## src/rtl/power_seq_ctrl.sv

```systemverilog
// Power-domain sequencer: save -> isolate -> switch off, and the reverse on wake.
// Supervises pgood while the domain is powered and parks in ERROR on a loss.
module power_seq_ctrl #(
    parameter int SAVE_CYCLES    = 10,
    parameter int ISO_CYCLES     = 5,
    parameter int RESTORE_CYCLES = 10,
    parameter int PGOOD_TIMEOUT  = 64
) (
    input  logic       clk,
    input  logic       rst,
    input  logic       pd_req,
    input  logic       wake_req,
    input  logic       pgood,
    input  logic       err_clr,
    output logic       save,
    output logic       restore,
    output logic       iso_en,
    output logic       pwr_sw_en,
    output logic       pd_ack,
    output logic       wake_ack,
    output logic       err,
    output logic [2:0] state
);

    typedef enum logic [2:0] {
        ACTIVE      = 3'd0,
        SAVING      = 3'd1,
        ISOLATING   = 3'd2,
        OFF         = 3'd3,
        POWERING_ON = 3'd4,
        RESTORING   = 3'd5,
        ERROR       = 3'd6
    } state_t;

    localparam logic [15:0] SAVE_LAST    = 16'(SAVE_CYCLES - 1);
    localparam logic [15:0] ISO_LAST     = 16'(ISO_CYCLES - 1);
    localparam logic [15:0] RESTORE_LAST = 16'(RESTORE_CYCLES - 1);
    localparam logic [15:0] PGOOD_LAST   = 16'(PGOOD_TIMEOUT - 1);

    state_t      cur_state;
    state_t      next_state;
    logic [15:0] cnt;

    always_ff @(posedge clk) begin
        if (rst) begin
            cur_state <= ACTIVE;
            cnt       <= '0;
            pd_ack    <= 1'b0;
            wake_ack  <= 1'b0;
        end else begin
            cur_state <= next_state;
            cnt       <= (next_state != cur_state) ? 16'd0 : cnt + 16'd1;
            // Acks mark only the completing transitions, so abort and ERROR->OFF stay silent.
            pd_ack    <= (cur_state == ISOLATING) && (next_state == OFF);
            wake_ack  <= (cur_state == RESTORING) && (next_state == ACTIVE);
        end
    end

    always_comb begin
        next_state = cur_state;
        case (cur_state)
            ACTIVE: begin
                if (!pgood)      next_state = ERROR;
                else if (pd_req) next_state = SAVING;
            end
            SAVING: begin
                // The last save cycle commits; a dropped request only aborts earlier.
                if (cnt == SAVE_LAST) next_state = ISOLATING;
                else if (!pd_req)     next_state = ACTIVE;
            end
            ISOLATING: begin
                if (cnt == ISO_LAST) next_state = OFF;
            end
            OFF: begin
                if (wake_req) next_state = POWERING_ON;
            end
            POWERING_ON: begin
                if (pgood)                  next_state = RESTORING;
                else if (cnt == PGOOD_LAST) next_state = ERROR;
            end
            RESTORING: begin
                if (!pgood)                   next_state = ERROR;
                else if (cnt == RESTORE_LAST) next_state = ACTIVE;
            end
            ERROR: begin
                if (err_clr) next_state = OFF;
            end
            default: next_state = ACTIVE;
        endcase
    end

    assign state     = cur_state;
    assign save      = (cur_state == SAVING);
    assign restore   = (cur_state == RESTORING);
    assign err       = (cur_state == ERROR);
    assign pwr_sw_en = (cur_state != OFF) && (cur_state != ERROR);
    assign iso_en    = (cur_state == ISOLATING) || (cur_state == OFF) ||
                       (cur_state == POWERING_ON) || (cur_state == RESTORING) ||
                       (cur_state == ERROR);

endmodule
```

## config.mk

```make
export PLATFORM = ihp-sg13g2
export DESIGN_NAME = power_seq_ctrl
export DESIGN_NICKNAME = d
export VERILOG_FILES = /design/src/rtl/power_seq_ctrl.sv
export SDC_FILE = /design/constraint.sdc
export NUM_CORES = 1
export LEC_CHECK = 0
export BUFFER_PORTS_ARGS = -buffer_cell sg13g2_buf_4
export CAP_MARGIN = 20
export CORE_MARGIN = 25
export CORE_UTILIZATION = 45
export CTS_BUF_LIST = sg13g2_buf_8
export DETAILED_ROUTE_END_ITERATION = 12
export SLEW_MARGIN = 20
export SYNTH_ARGS = -nofsm -noshare
export SYNTH_HDL_FRONTEND = slang
export SYNTH_SLANG_ARGS = --single-unit
```

## constraint.sdc

```tcl
create_clock -name clk -period 1.8 [get_ports clk]
set_input_delay 0.54 -clock clk [delete_from_list [all_inputs] [get_ports clk]]
set_output_delay 0.54 -clock clk [all_outputs]
set_load 0.02 [all_outputs]
```

## ihp-sg13g2_excerpts/config.mk

```make
# From ihp-sg13g2/config.mk (excerpt)
# The design's config.mk overrides what is set with ?=.
export DONT_USE_CELLS += \
sg13g2_lgcp_1 \
sg13g2_sighold \
sg13g2_slgcp_1 \
sg13g2_dfrbp_2
export MIN_ROUTING_LAYER    ?= Metal2
export MAX_ROUTING_LAYER    ?= Metal5
```

## ihp-sg13g2_excerpts/tech.lef

```lef
# From ihp-sg13g2/lef/sg13g2_tech.lef (excerpt)
LAYER Metal1
  TYPE ROUTING ;
  DIRECTION HORIZONTAL ;
  PITCH 0.42 ;
  WIDTH 0.16 ;
END Metal1
LAYER Metal2
  TYPE ROUTING ;
  DIRECTION VERTICAL ;
  PITCH 0.48 ;
  WIDTH 0.20 ;
END Metal2
LAYER Metal3
  TYPE ROUTING ;
  DIRECTION HORIZONTAL ;
  PITCH 0.42 ;
  WIDTH 0.20 ;
END Metal3
LAYER Metal4
  TYPE ROUTING ;
  DIRECTION VERTICAL ;
  PITCH 0.48 ;
  WIDTH 0.20 ;
END Metal4
LAYER Metal5
  TYPE ROUTING ;
  DIRECTION HORIZONTAL ;
  PITCH 0.42 ;
  WIDTH 0.20 ;
END Metal5
# From ihp-sg13g2/lef/sg13g2_stdcell.lef (excerpt)
SITE CoreSite
  CLASS CORE ;
  SIZE 0.48 BY 3.78 ;
END CoreSite
```

## ihp-sg13g2_excerpts/setRC.tcl

```tcl
# From ihp-sg13g2/setRC.tcl (excerpt)
# kohm/um and pF/um, for estimates until the routed wires are extracted.
set_layer_rc -layer Metal2 -resistance 2.53519E-03 -capacitance 1.69121E-04
set_layer_rc -layer Metal3 -resistance 1.54329E-03 -capacitance 1.82832E-04
set_layer_rc -layer Metal4 -resistance 6.31424E-04 -capacitance 1.66454E-04
set_layer_rc -layer Metal5 -resistance 6.84051E-04 -capacitance 8.57431E-05
set_wire_rc -signal -resistance 2.07259E-03 -capacitance 1.73072E-04
set_wire_rc -clock -resistance 2.48603E-03 -capacitance 1.44812E-04
```

## ihp-sg13g2_excerpts/cells.lib

```liberty
/* Excerpt of the cell library that the flow read, with its values unchanged. Cells: for some kinds
   of gate, the type with the most instances after synthesis of run 1. It also covers part of the
   worst setup path after synthesis of run 1. Delay tables are given for some arcs of that path, cut
   to the rows and columns near its slews and loads. Where several tables fit an arc's edges, the
   slowest sets its delay; tables that set no delay on this path are left out. The other tables are
   samples, cut to their first index points. Other cells, attributes and tables are omitted. */
/* ihp-sg13g2/lib/sg13g2_stdcell_typ_1p20V_25C.lib */
library (sg13g2_stdcell_typ_1p20V_25C) {
  delay_model : table_lookup;
  capacitive_load_unit (1,pf);
  leakage_power_unit : "1pW";
  time_unit : "1ns";
  voltage_unit : "1V";
  input_threshold_pct_fall : 50;
  input_threshold_pct_rise : 50;
  nom_temperature : 25;
  nom_voltage : 1.2;
  output_threshold_pct_fall : 50;
  output_threshold_pct_rise : 50;
  slew_lower_threshold_pct_fall : 20;
  slew_lower_threshold_pct_rise : 20;
  slew_upper_threshold_pct_fall : 80;
  slew_upper_threshold_pct_rise : 80;
  operating_conditions (sg13g2_stdcell_typ_1p20V_25C) {
    process : 1;
    temperature : 25;
    voltage : 1.2;
  }
  lu_table_template (TIMING_DELAY_7x7ds1) {
    variable_1 : input_net_transition;
    variable_2 : total_output_net_capacitance;
  }
  power_lut_template (passive_POWER_7x1ds1) {
    variable_1 : input_transition_time;
  }
  cell (sg13g2_a221oi_1) {
    area : 14.5152;
    pin (Y) {
      direction : "output";
      function : "!((A1*A2)+(B1*B2)+C1)";
      timing () {
        related_pin : "B2";
        timing_sense : negative_unate;
        timing_type : combinational;
        when : "(A1 * !A2 * B1 * !C1)";
        cell_rise (TIMING_DELAY_7x7ds1) {
          index_1 ("0.0186, 0.0966");
          index_2 ("0.001, 0.0234, 0.039");
          values ( \
            "0.107336, 0.3069, 0.444153", \
            "0.136267, 0.33759, 0.475176" \
          );
        }
      }
    }
    pin (A1) {
      direction : "input";
      capacitance : 0.00296655;
    }
    pin (A2) {
      direction : "input";
      capacitance : 0.00300247;
    }
    pin (B1) {
      direction : "input";
      capacitance : 0.00292453;
    }
    pin (B2) {
      direction : "input";
      capacitance : 0.00302059;
    }
    pin (C1) {
      direction : "input";
      capacitance : 0.0028559;
    }
  }
  cell (sg13g2_buf_8) {
    area : 23.5872;
    pin (X) {
      direction : "output";
      function : "A";
      timing () {
        related_pin : "A";
        timing_sense : positive_unate;
        timing_type : combinational;
        cell_fall (TIMING_DELAY_7x7ds1) {
          index_1 ("0.0186, 0.0966");
          index_2 ("0.001, 0.1872");
          values ( \
            "0.0630408, 0.128584", \
            "0.100198, 0.166951" \
          );
        }
      }
    }
    pin (A) {
      direction : "input";
      capacitance : 0.00856578;
    }
  }
  cell (sg13g2_dfrbpq_1) {
    area : 48.9888;
    cell_leakage_power : 510.516;
    pin (Q) {
      direction : "output";
      function : "IQ";
    }
    pin (CLK) {
      direction : "input";
      capacitance : 0.00276968;
      internal_power () {
        rise_power (passive_POWER_7x1ds1) {
          index_1 ("0.0186, 0.0966, 0.174");
          values ( \
            "0.0110468, 0.0106605, 0.0106869" \
          );
        }
      }
    }
    pin (D) {
      direction : "input";
      capacitance : 0.00141962;
    }
    pin (RESET_B) {
      direction : "input";
      capacitance : 0.00508666;
    }
    ff (IQ,IQN) {
      clear : "RESET_B'";
      clocked_on : "CLK";
      next_state : "D";
    }
  }
  cell (sg13g2_nand2_1) {
    area : 7.2576;
    cell_leakage_power : 81.2456;
    pin (Y) {
      direction : "output";
      function : "!(A*B)";
    }
    pin (A) {
      direction : "input";
      capacitance : 0.00288593;
    }
    pin (B) {
      direction : "input";
      capacitance : 0.00297812;
    }
  }
  cell (sg13g2_nor2_1) {
    area : 7.2576;
    pin (Y) {
      direction : "output";
      function : "!(A+B)";
      timing () {
        related_pin : "A";
        timing_sense : negative_unate;
        timing_type : combinational;
        cell_fall (TIMING_DELAY_7x7ds1) {
          index_1 ("0.0966, 0.174");
          index_2 ("0.001, 0.0234, 0.039");
          values ( \
            "0.0514367, 0.123247, 0.160424", \
            "0.0665129, 0.158645, 0.202051" \
          );
        }
      }
    }
    pin (A) {
      direction : "input";
      capacitance : 0.00304068;
    }
    pin (B) {
      direction : "input";
      capacitance : 0.00291906;
    }
  }
  cell (sg13g2_nor3_2) {
    area : 16.3296;
    cell_leakage_power : 185.71;
    pin (Y) {
      direction : "output";
      function : "!(A+B+C)";
    }
    pin (A) {
      direction : "input";
      capacitance : 0.00575969;
    }
    pin (B) {
      direction : "input";
      capacitance : 0.0057518;
    }
    pin (C) {
      direction : "input";
      capacitance : 0.00557185;
    }
  }
  cell (sg13g2_or2_1) {
    area : 9.072;
    pin (X) {
      direction : "output";
      function : "(A+B)";
      timing () {
        related_pin : "B";
        timing_sense : positive_unate;
        timing_type : combinational;
        cell_fall (TIMING_DELAY_7x7ds1) {
          index_1 ("0.0186, 0.0966");
          index_2 ("0.001, 0.0234");
          values ( \
            "0.0860163, 0.150795", \
            "0.117977, 0.183621" \
          );
        }
      }
    }
    pin (A) {
      direction : "input";
      capacitance : 0.00246875;
    }
    pin (B) {
      direction : "input";
      capacitance : 0.00229712;
    }
  }
  cell (sg13g2_xor2_1) {
    area : 14.5152;
    cell_leakage_power : 184.817;
    pin (X) {
      direction : "output";
      function : "(A^B)";
    }
    pin (A) {
      direction : "input";
      capacitance : 0.00574527;
    }
    pin (B) {
      direction : "input";
      capacitance : 0.00513561;
    }
  }
}
```

# Use of the excerpt's cells after synthesis of run 1
synth_cell_usage:
  columns: ["cell_type", "count", "area_um2"]
  rows:
  - ["dfrbpq_1", 21, 1028.8]
  - ["nor3_2", 13, 212.3]
  - ["nor2_1", 12, 87.1]
  - ["xor2_1", 10, 145.2]
  - ["nand2_1", 10, 72.6]
  - ["buf_8", 3, 70.8]
  - ["a221oi_1", 1, 14.5]
  - ["or2_1", 1, 9.1]
  - ["types not in the excerpt (20)", 71, 811.0]
  - ["all cells", 142, 2451.2]

# Worst setup path after synthesis of run 1, arc by arc
# Ideal clock, no wire load.
synth_path_start:
  kind: "input to register"
  input_arrival_ns: 0.5400
synth_path_arcs:
  columns: ["cell_type", "pins", "edge_in_out", "in_slew_ns", "fanout", "load_pF", "cell_delay_ns", "t_out_ns"]
  rows:
  - ["or2_1", "B->X", "fall->fall", 0.0000, 1, 0.0030, 0.0840, 0.6240]
  - ["a221oi_1", "B2->Y", "fall->rise", 0.0295, 2, 0.0060, 0.1560, 0.7801]
  - ["nor2_1", "A->Y", "rise->fall", 0.1443, 1, 0.0025, 0.0665, 0.8466]
  - ["and2_1", "A->X", "fall->fall", 0.0422, 1, 0.0084, 0.0852, 0.9318]
  - ["buf_8", "A->X", "fall->fall", 0.0377, 7, 0.0378, 0.0851, 1.0170]
  - ["buf_16", "A->X", "fall->fall", 0.0302, 10, 0.0582, 0.0788, 1.0958]
  - ["nor3_2", "A->Y", "fall->rise", 0.0272, 1, 0.0014, 0.0744, 1.1702]
synth_path_end:
  arrival_ns: 1.1702
  t_required_ns: 1.6730
  path_slack_ns: 0.5028

==> summary.txt, run 1 <==
STA
  – Worst Tran Pin Value: 0.3484 ns
  – Period utilisation layout: 0.8283
  – Final setup violation count: 0
  – Final Max Slew Viols: 0
  – RSZ-0062 raised after global routing: no
  – Final hold slack: 0.3598 ns
  – Skew final: 0.002441 ns
  – Final Hold Viols: 0
  – Sum Neg Setup Slack: 0 ns
  – Max Freq: 670.7 MHz
  – Final WS setup: 0.3090 ns
  – Max-fanout violation count: 0
  – Max-slew headroom: 0.8610
  – Period minus WS final: 1.491 ns

Worst setup path
  – Cell family with most CP delay: simple AND/OR/NAND/NOR gates
  – RR Startpoint: cnt[8]
  – Worst Setup SP: cnt[8]
  – End of the worst register-to-register path: cnt[12]
  – Reg2reg path depth: 6
  – Crit-path max cell delay: 0.29 ns
  – Worst path slowest cell: nand4_1
  – CP max FO: 8
  – CP endpoint: cnt[12]
  – Setup CP Type: flip-flop to flip-flop
  – Critical Path RT: 1.82 ns
  – Reg2reg setup slack: 0.31 ns
  – Arrival time at the worst endpoint: 1.51 ns
  – Startpoint Class: flip-flop
  – Kind of end point of the critical path: flip-flop
  – WP buf/inv: 1
  – Critical path depth: 6
  – Worst path cell trace: nor4_2, nand4_1, o21ai_1, and2_1, buf_1, nor3_1

Placed design
  – DP Cell Count: 179
  – Routability Congestion: 0.4573
  – Pre-CTS setup slack: 0.2647 ns
  – # port buffers: 15
  – HPWL after DPL: 3.013 mm

Global routing
  – Vias in the first global route: 1030
  – First-pass GRT wire length: 5.990 mm
  – Initial antenna violation count: 0
  – Total GRT Usage: 0.03532
  – Largest net degree at the start of global routing: 9
  – GRT overflow: 0

Layout
  – Final Non-Filler Cells: 187
  – Ratio of cells with drive above 1 in the final layout: 0.1925
  – Antenna cell count: 0
  – Final core area utilization: 0.5416
  – Most frequent cells in the layout: dfrbpq_1 (21), tiehi (21), buf_4 (15)
  – P&R area growth vs syn: 15.77%
  – Layout Nets: 192

Die
  – FP Rows: 19
  – IO Count: 16
  – Core Footprint: 5240 um^2
  – Die ar.: 15330 um^2
  – TAP cells: 0
  – Initial cell density of the core: 0.4678
  – Die W: 123.8 um
  – Die height: 123.8 um

Drt
  – Via count: 1028
  – Routed length on Metal2: 2.191 mm
  – Post-DR wirelength/cell: 19.84 um
  – Number of remaining DRC errors: 0
  – Post-DRT Antenna Nets: 0
  – Metal4 routed wirelength: 8 um
  – Detailed Route WL: 3.711 mm
  – DR iter-0 viols: 28
  – Metal3 routed WL: 1.511 mm
  – DR vias/cell: 5.497
  – Drt first pass iters: 4

Clocking
  – CTS tree: done
  – Worst-Skew Late Latency: 0.14 ns
  – Post_cts resized: 0
  – Root Buffer: buf_8
  – Clk sinks: 21
  – Max Buffers Root-to-Sink: 2
  – CTS clk-pin slew, worst paths: 0.03 ns
  – Setup Buffers After CTS: 0
  – Cts hold-fix bufs: 0
  – H-tree Lvls: 2
  – Cts bufs inserted: 5

Pwr
  – Combinational share of power: 0.188
  – Net Sw Power: 0.0002868 W
  – Internal: 0.0009689 W
  – Power Density: 442.6 nW/um^2
  – Net Sw Frac: 0.2284
  – Reg power frac: 0.546
  – Clk network pwr share: 0.267
  – Maximum resistive drop on vdd: 2.254 mV
  – Static leakage: 162.1 nW

Synth
  – Post-synthesis compound-gate area fraction: 0.04736
  – Largest cells by area after synthesis: dfrbpq_1 (42%), nor3_2 (8.7%), xor2_1 (5.9%), buf_16 (3.7%), nand4_1 (3.6%)
  – Leading area contributor after synthesis: dfrbpq_1
  – FF+latch count, synth: 21
  – Post-synth top area share: 0.4197
  – Post-synthesis xor/xnor area fraction: 0.09475
  – Post-Syn Instances: 142
  – Mapped cell area: 2451 um^2
  – Count of different cell masters after synthesis: 28
  – Yosys warning total: 1
  – Largest family of logic cells by synthesized area: simple AND/OR/NAND/NOR gates
  – Register area share after synthesis: 0.4197
  – Mux contribution to synthesized area: 0
  – Simple-gate share of the synthesized area: 0.3523
  – Mean Syn Cell Area: 17.26 um^2

Job
  – Max_cap viols: 0

Worst hold path
  – Worst Hold Class: flip-flop to flip-flop

Outcome
  – Status: finished, final reports clean
[logic make-up after synthesis]
| family | count (synthesis) |
|---|---|
| AND/OR/NAND/NOR | 80 |
| AO/OA/AOI/OAI | 12 |
| buffers and inverters | 12 |
| flip-flops | 21 |
| other | 1 |
| XOR/XNOR | 16 |
[through the flow]
stage	total power [W]	area, um^2
floorplan	0.0009142	2596
detailed placement	0.0009289	2703
finish	0.001256	2838
global route	0.001312	2838
CTS	0.001268	2838
global placement	0.0009274	2703
[tightest hold or removal path: stages (launching register included)]
cell      delay [ns]
dfrbpq_1        0.21
xnor2_1         0.08
nor3_1          0.03
[per-layer routing]
layer,track usage,share of wire,up-vias
Metal1,-,-,574
Metal2,0.09107,0.59,450
Metal3,0.05444,0.41,4
Metal4,0,0.0022,0
Metal5,0,0,-
[state kept, by name, indices dropped and copies added (netlist names)]
name,cells
pd_ack,1
wake_ack,1
state,3
cnt,16
[synthesized netlist by cell type]
master    number
buf_8          3
nor2_1        12
dfrbpq_1      21
or2_1          1
tiehi          1
buf_16         2
buf_1          2
a21oi_1        6
a221oi_1       1
nand2b_1       4
nand4_1        8
nor4_2         3
xnor2_1        6
a22oi_1        1
or3_1          1
nand2_1       10
o21ai_1        4
nor4_1         2
or4_1          1
nand3b_1       2
nor3_1         5
and2_1         6
nand3_1        3
xor2_1        10
nor3_2        13
nor2b_1        6
and3_1         3
inv_1          5
[power groups by stage]
stage               clock [W]  combinational [W]  sequential [W]
floorplan                   0           0.000223        0.000691
global placement            0           0.000237        0.000690
detailed placement          0           0.000238        0.000691
CTS                  0.000344           0.000239        0.000685
global route         0.000363           0.000262        0.000687
finish               0.000335           0.000236        0.000685
[worst min-delay path by stage]
| stage | slack (ns) | cells after the start | endpoint | from |
|---|---|---|---|---|
| floorplan | 0.32 | 2 | cnt[1] | cnt[1] |
| global placement | 0.35 | 2 | cnt[12] | cnt[12] |
| detailed placement | 0.36 | 2 | cnt[1] | cnt[1] |
| CTS | 0.36 | 2 | cnt[1] | cnt[1] |
| global route | 0.38 | 2 | cnt[1] | cnt[1] |
| finish | 0.36 | 2 | cnt[1] | cnt[1] |
[layout make-up]
class	instances	area [um^2]
Clock buffer	5	117.9
Clock inverter	3	16.33
Fill cell	309	2402
Inverter	5	27.22
Multi-Input combinational cell	108	1212
Sequential cell	21	1029
Tie cell	21	152.4
Timing Repair Buffer	24	283.0
Power figures use the tool's default switching activity.
==> inputs of run 2 (changes only) <==
--- a/config.mk
+++ b/config.mk
@@ -11,6 +11,7 @@
 export CORE_UTILIZATION = 45
 export CTS_BUF_LIST = sg13g2_buf_8
 export DETAILED_ROUTE_END_ITERATION = 12
+export PLACE_DENSITY = 0.67
 export SLEW_MARGIN = 20
 export SYNTH_ARGS = -nofsm -noshare
 export SYNTH_HDL_FRONTEND = slang
==> constraint.sdc (replaced) <==
create_clock -name clk -period 1.3 [get_ports clk]
set_input_delay 0.39 -clock clk [delete_from_list [all_inputs] [get_ports clk]]
set_output_delay 0.39 -clock clk [all_outputs]
set_load 0.02 [all_outputs]
==> run 2 against run 1 <==
Compared with the run above:
- critical path depth is 1 lower
- clock power up 37%
- highest routed layer unchanged
- register-to-register slack worse by 0.19 ns
- largest power group unchanged
- sequential share of layout area is 2.9 points lower
- die area unchanged
- wire length increased by 9.7%
- non-clock buffer count increased by 27
- sequential power is 39% higher
- worst hold slack gained 0.0075 ns
- core utilization up 5.1 points
- first-iteration DRC count increased by 96%
- worst setup slack worse by 0.20 ns
==> summary.txt, run 2 (synthesis gave the netlist of run 1 again) <==
Outcome
  – Status: finished, final reports clean

Worst setup path
  – Kind of end point of the critical path: primary output
  – Worst path cell trace: inv_2, nor2_1, nand2_1, inv_1, buf_4
  – WP buf/inv: 3 (+2)
  – Critical Path RT: 0.91 ns (-0.91 ns)
  – Startpoint Class: flip-flop
  – CP max FO: 7 (-1)
  – Setup CP Type: flip-flop to primary output
  – Worst path slowest cell: dfrbpq_2
  – Crit-path max cell delay: 0.23 ns (-0.06 ns)
  – Cell family with most CP delay: buffers and inverters
  – Reg2reg setup slack: 0.12 ns (-0.19 ns)
  – Arrival time at the worst endpoint: 0.81 ns (-0.70 ns)

STA
  – RSZ-0062 raised after global routing: yes
  – Final Max Slew Viols: 0 (unchanged)
  – Final Hold Viols: 0 (unchanged)
  – Max-slew headroom: 0.9068 (+0.04578)
  – Final hold slack: 0.3673 ns (+0.007527 ns)
  – Worst Tran Pin Value: 0.2336 ns (-0.1148 ns)
  – Period minus WS final: 1.196 ns
  – Final setup violation count: 0 (unchanged)
  – Final WS setup: 0.1041 ns (-0.2049 ns)
  – Period utilisation layout: 0.9199
  – Max Freq: 836.2 MHz
  – Skew final: 0.002641 ns (+0.0001999 ns)
  – Max-fanout violation count: 0 (unchanged)

Layout
  – Ratio of cells with drive above 1 in the final layout: 0.2430 (+0.05048)
  – Antenna cell count: 0 (unchanged)
  – Seq. cell area: 1036 um^2 (+0.71%)
  – Multi-input gate area: 1225 um^2 (+1.0%)
  – Max FFs per register: 16 (unchanged)
  – Commonest non-fill, non-tap cell in the layout: buf_1
  – Most flop-heavy register: cnt
  – Filler cells: 296 (-4.2%)
  – P&R area growth vs syn: 26.57%
  – Layout Nets: 219 (+14%)
  – Most frequent cells in the layout: buf_1 (27), tiehi (21), buf_4 (18)

Die
  – Die ar.: 15330 um^2 (unchanged)
  – Die height: 123.8 um (unchanged)
  – FP Rows: 19 (unchanged)
  – Die W: 123.8 um (unchanged)
  – Core Footprint: 5240 um^2 (unchanged)
  – TAP cells: 0 (unchanged)
  – IO Count: 16 (unchanged)
  – Initial cell density of the core: 0.4678 (unchanged)

Pwr
  – Power Density: 587.5 nW/um^2 (+33%)
  – Static leakage: 148.2 nW (-8.5%)
  – Maximum resistive drop on vdd: 3.335 mV (+48%)
  – Total Power: 0.001823 W (+45%)

Drt
  – Detailed Route WL: 4.071 mm (+9.7%)
  – Post-DRT Antenna Nets: 0 (unchanged)
  – Number of remaining DRC errors: 0 (unchanged)
  – Post-DR wirelength/cell: 19.02 um (-4.1%)
  – Drt first pass iters: 4 (unchanged)
  – DR iter-0 viols: 55 (+96%)
  – Metal3 routed WL: 1.815 mm (+20%)
  – DR vias/cell: 5.495 (about the same)
  – Via count: 1176 (+14%)
  – Routed length on Metal2: 2.221 mm (+1.4%)
  – Metal4 routed wirelength: 33 um (+310%)

Global routing
  – First-pass GRT wire length: 6.998 mm (+17%)
  – Largest net degree at the start of global routing: 9 (unchanged)
  – GRT overflow: 0 (unchanged)
  – Total GRT Usage: 0.04019 (+0.004870)
  – Vias in the first global route: 1203 (+17%)
  – Initial antenna violation count: 0 (unchanged)

Clocking
  – Worst-Skew Late Latency: 0.14 ns (about the same)
  – Clk sinks: 21 (unchanged)
  – Max Buffers Root-to-Sink: 2 (unchanged)
  – Root Buffer: buf_8
  – H-tree Lvls: 2 (unchanged)
  – CTS clk-pin slew, worst paths: 0.03 ns (about the same)
  – Cts hold-fix bufs: 0 (unchanged)
  – Cts bufs inserted: 5 (unchanged)
  – CTS tree: done

Worst hold path
  – Worst Hold Class: flip-flop to flip-flop

Placed design
  – Routability Congestion: 0.5111 (+12%)
  – Pre-CTS setup slack: -0.06025 ns (-0.3250 ns)
  – # port buffers: 15 (unchanged)
  – HPWL after DPL: 3.321 mm (+10%)

Job
  – Max_cap viols: 0 (unchanged)
## run 2: cell count changes in the layout (fill, tap and decap cells not counted), moves of 3 or more
cell,previous run,this run
buf_1,9,27
buf_2,0,5
dfrbpq_1,21,17
dfrbpq_2,0,4
buf_4,15,18
## run 2: layer usage
layer | global-route usage | vias to the layer above | share of wire
Metal5 | 0 | - | 0
Metal3 | 0.06313 | 12 | 0.45
Metal1 | - | 631 | -
Metal2 | 0.1021 | 533 | 0.55
Metal4 | 0 | 0 | 0.0081
## run 2: power breakdown
part | switching [W] | internal (W) | total (W)
registers | 0.0000282 | 0.000921 | 0.000949
clock network | 0.000168 | 0.000290 | 0.000458
logic | 0.000221 | 0.000194 | 0.000415
## run 2: final cells by class
type	count	share of cell area
Clock inverter	3	0.005263
Timing Repair Buffer	51	0.1696
Inverter	5	0.009357
Tie cell	21	0.04912
Clock buffer	5	0.03801
Sequential cell	21	0.3339
Multi-Input combinational cell	108	0.3947
## run 2: through the flow
stage / setup TNS (ns) / instance area, um^2 / util / instances
after CTS: 0 / 3034 / 0.5789 / 211
final: 0 / 3103 / 0.5921 / 214
after global placement: -0.01759 / 2898 / 0.5530 / 203
after floorplan: 0 / 2596 / - / 162
after detailed placement: -0.2566 / 2898 / 0.5530 / 203
after global routing: -0.008098 / 3103 / 0.5921 / 214
## run 2: final timing paths
| kind | start | depth (start not counted) | endpoint |
|---|---|---|---|
| worst max-delay path | state[0] | 5 | restore |
| worst min-delay path | cnt[15] | 2 | cnt[15] |
| worst max register to register | cnt[6] | 6 | cnt[0] |
| worst min register to register | cnt[15] | 2 | cnt[15] |
## run 2: timing repair
item / in CTS / in global routing
pin swaps: 0 / 5
resized for setup: 1 / 13
setup buffers: 0 / 3
setup endpoints to repair: 1 / 18
gates cloned: 0 / 0
## run 2: worst reg2reg max path, stage by stage, from the launching register on
cell and delay (ns):
dfrbpq_1 0.18, nor4_2 0.17, nand4_1 0.19, or4_1 0.22, nand4_1 0.10, buf_2 0.14
nor4_1 0.05
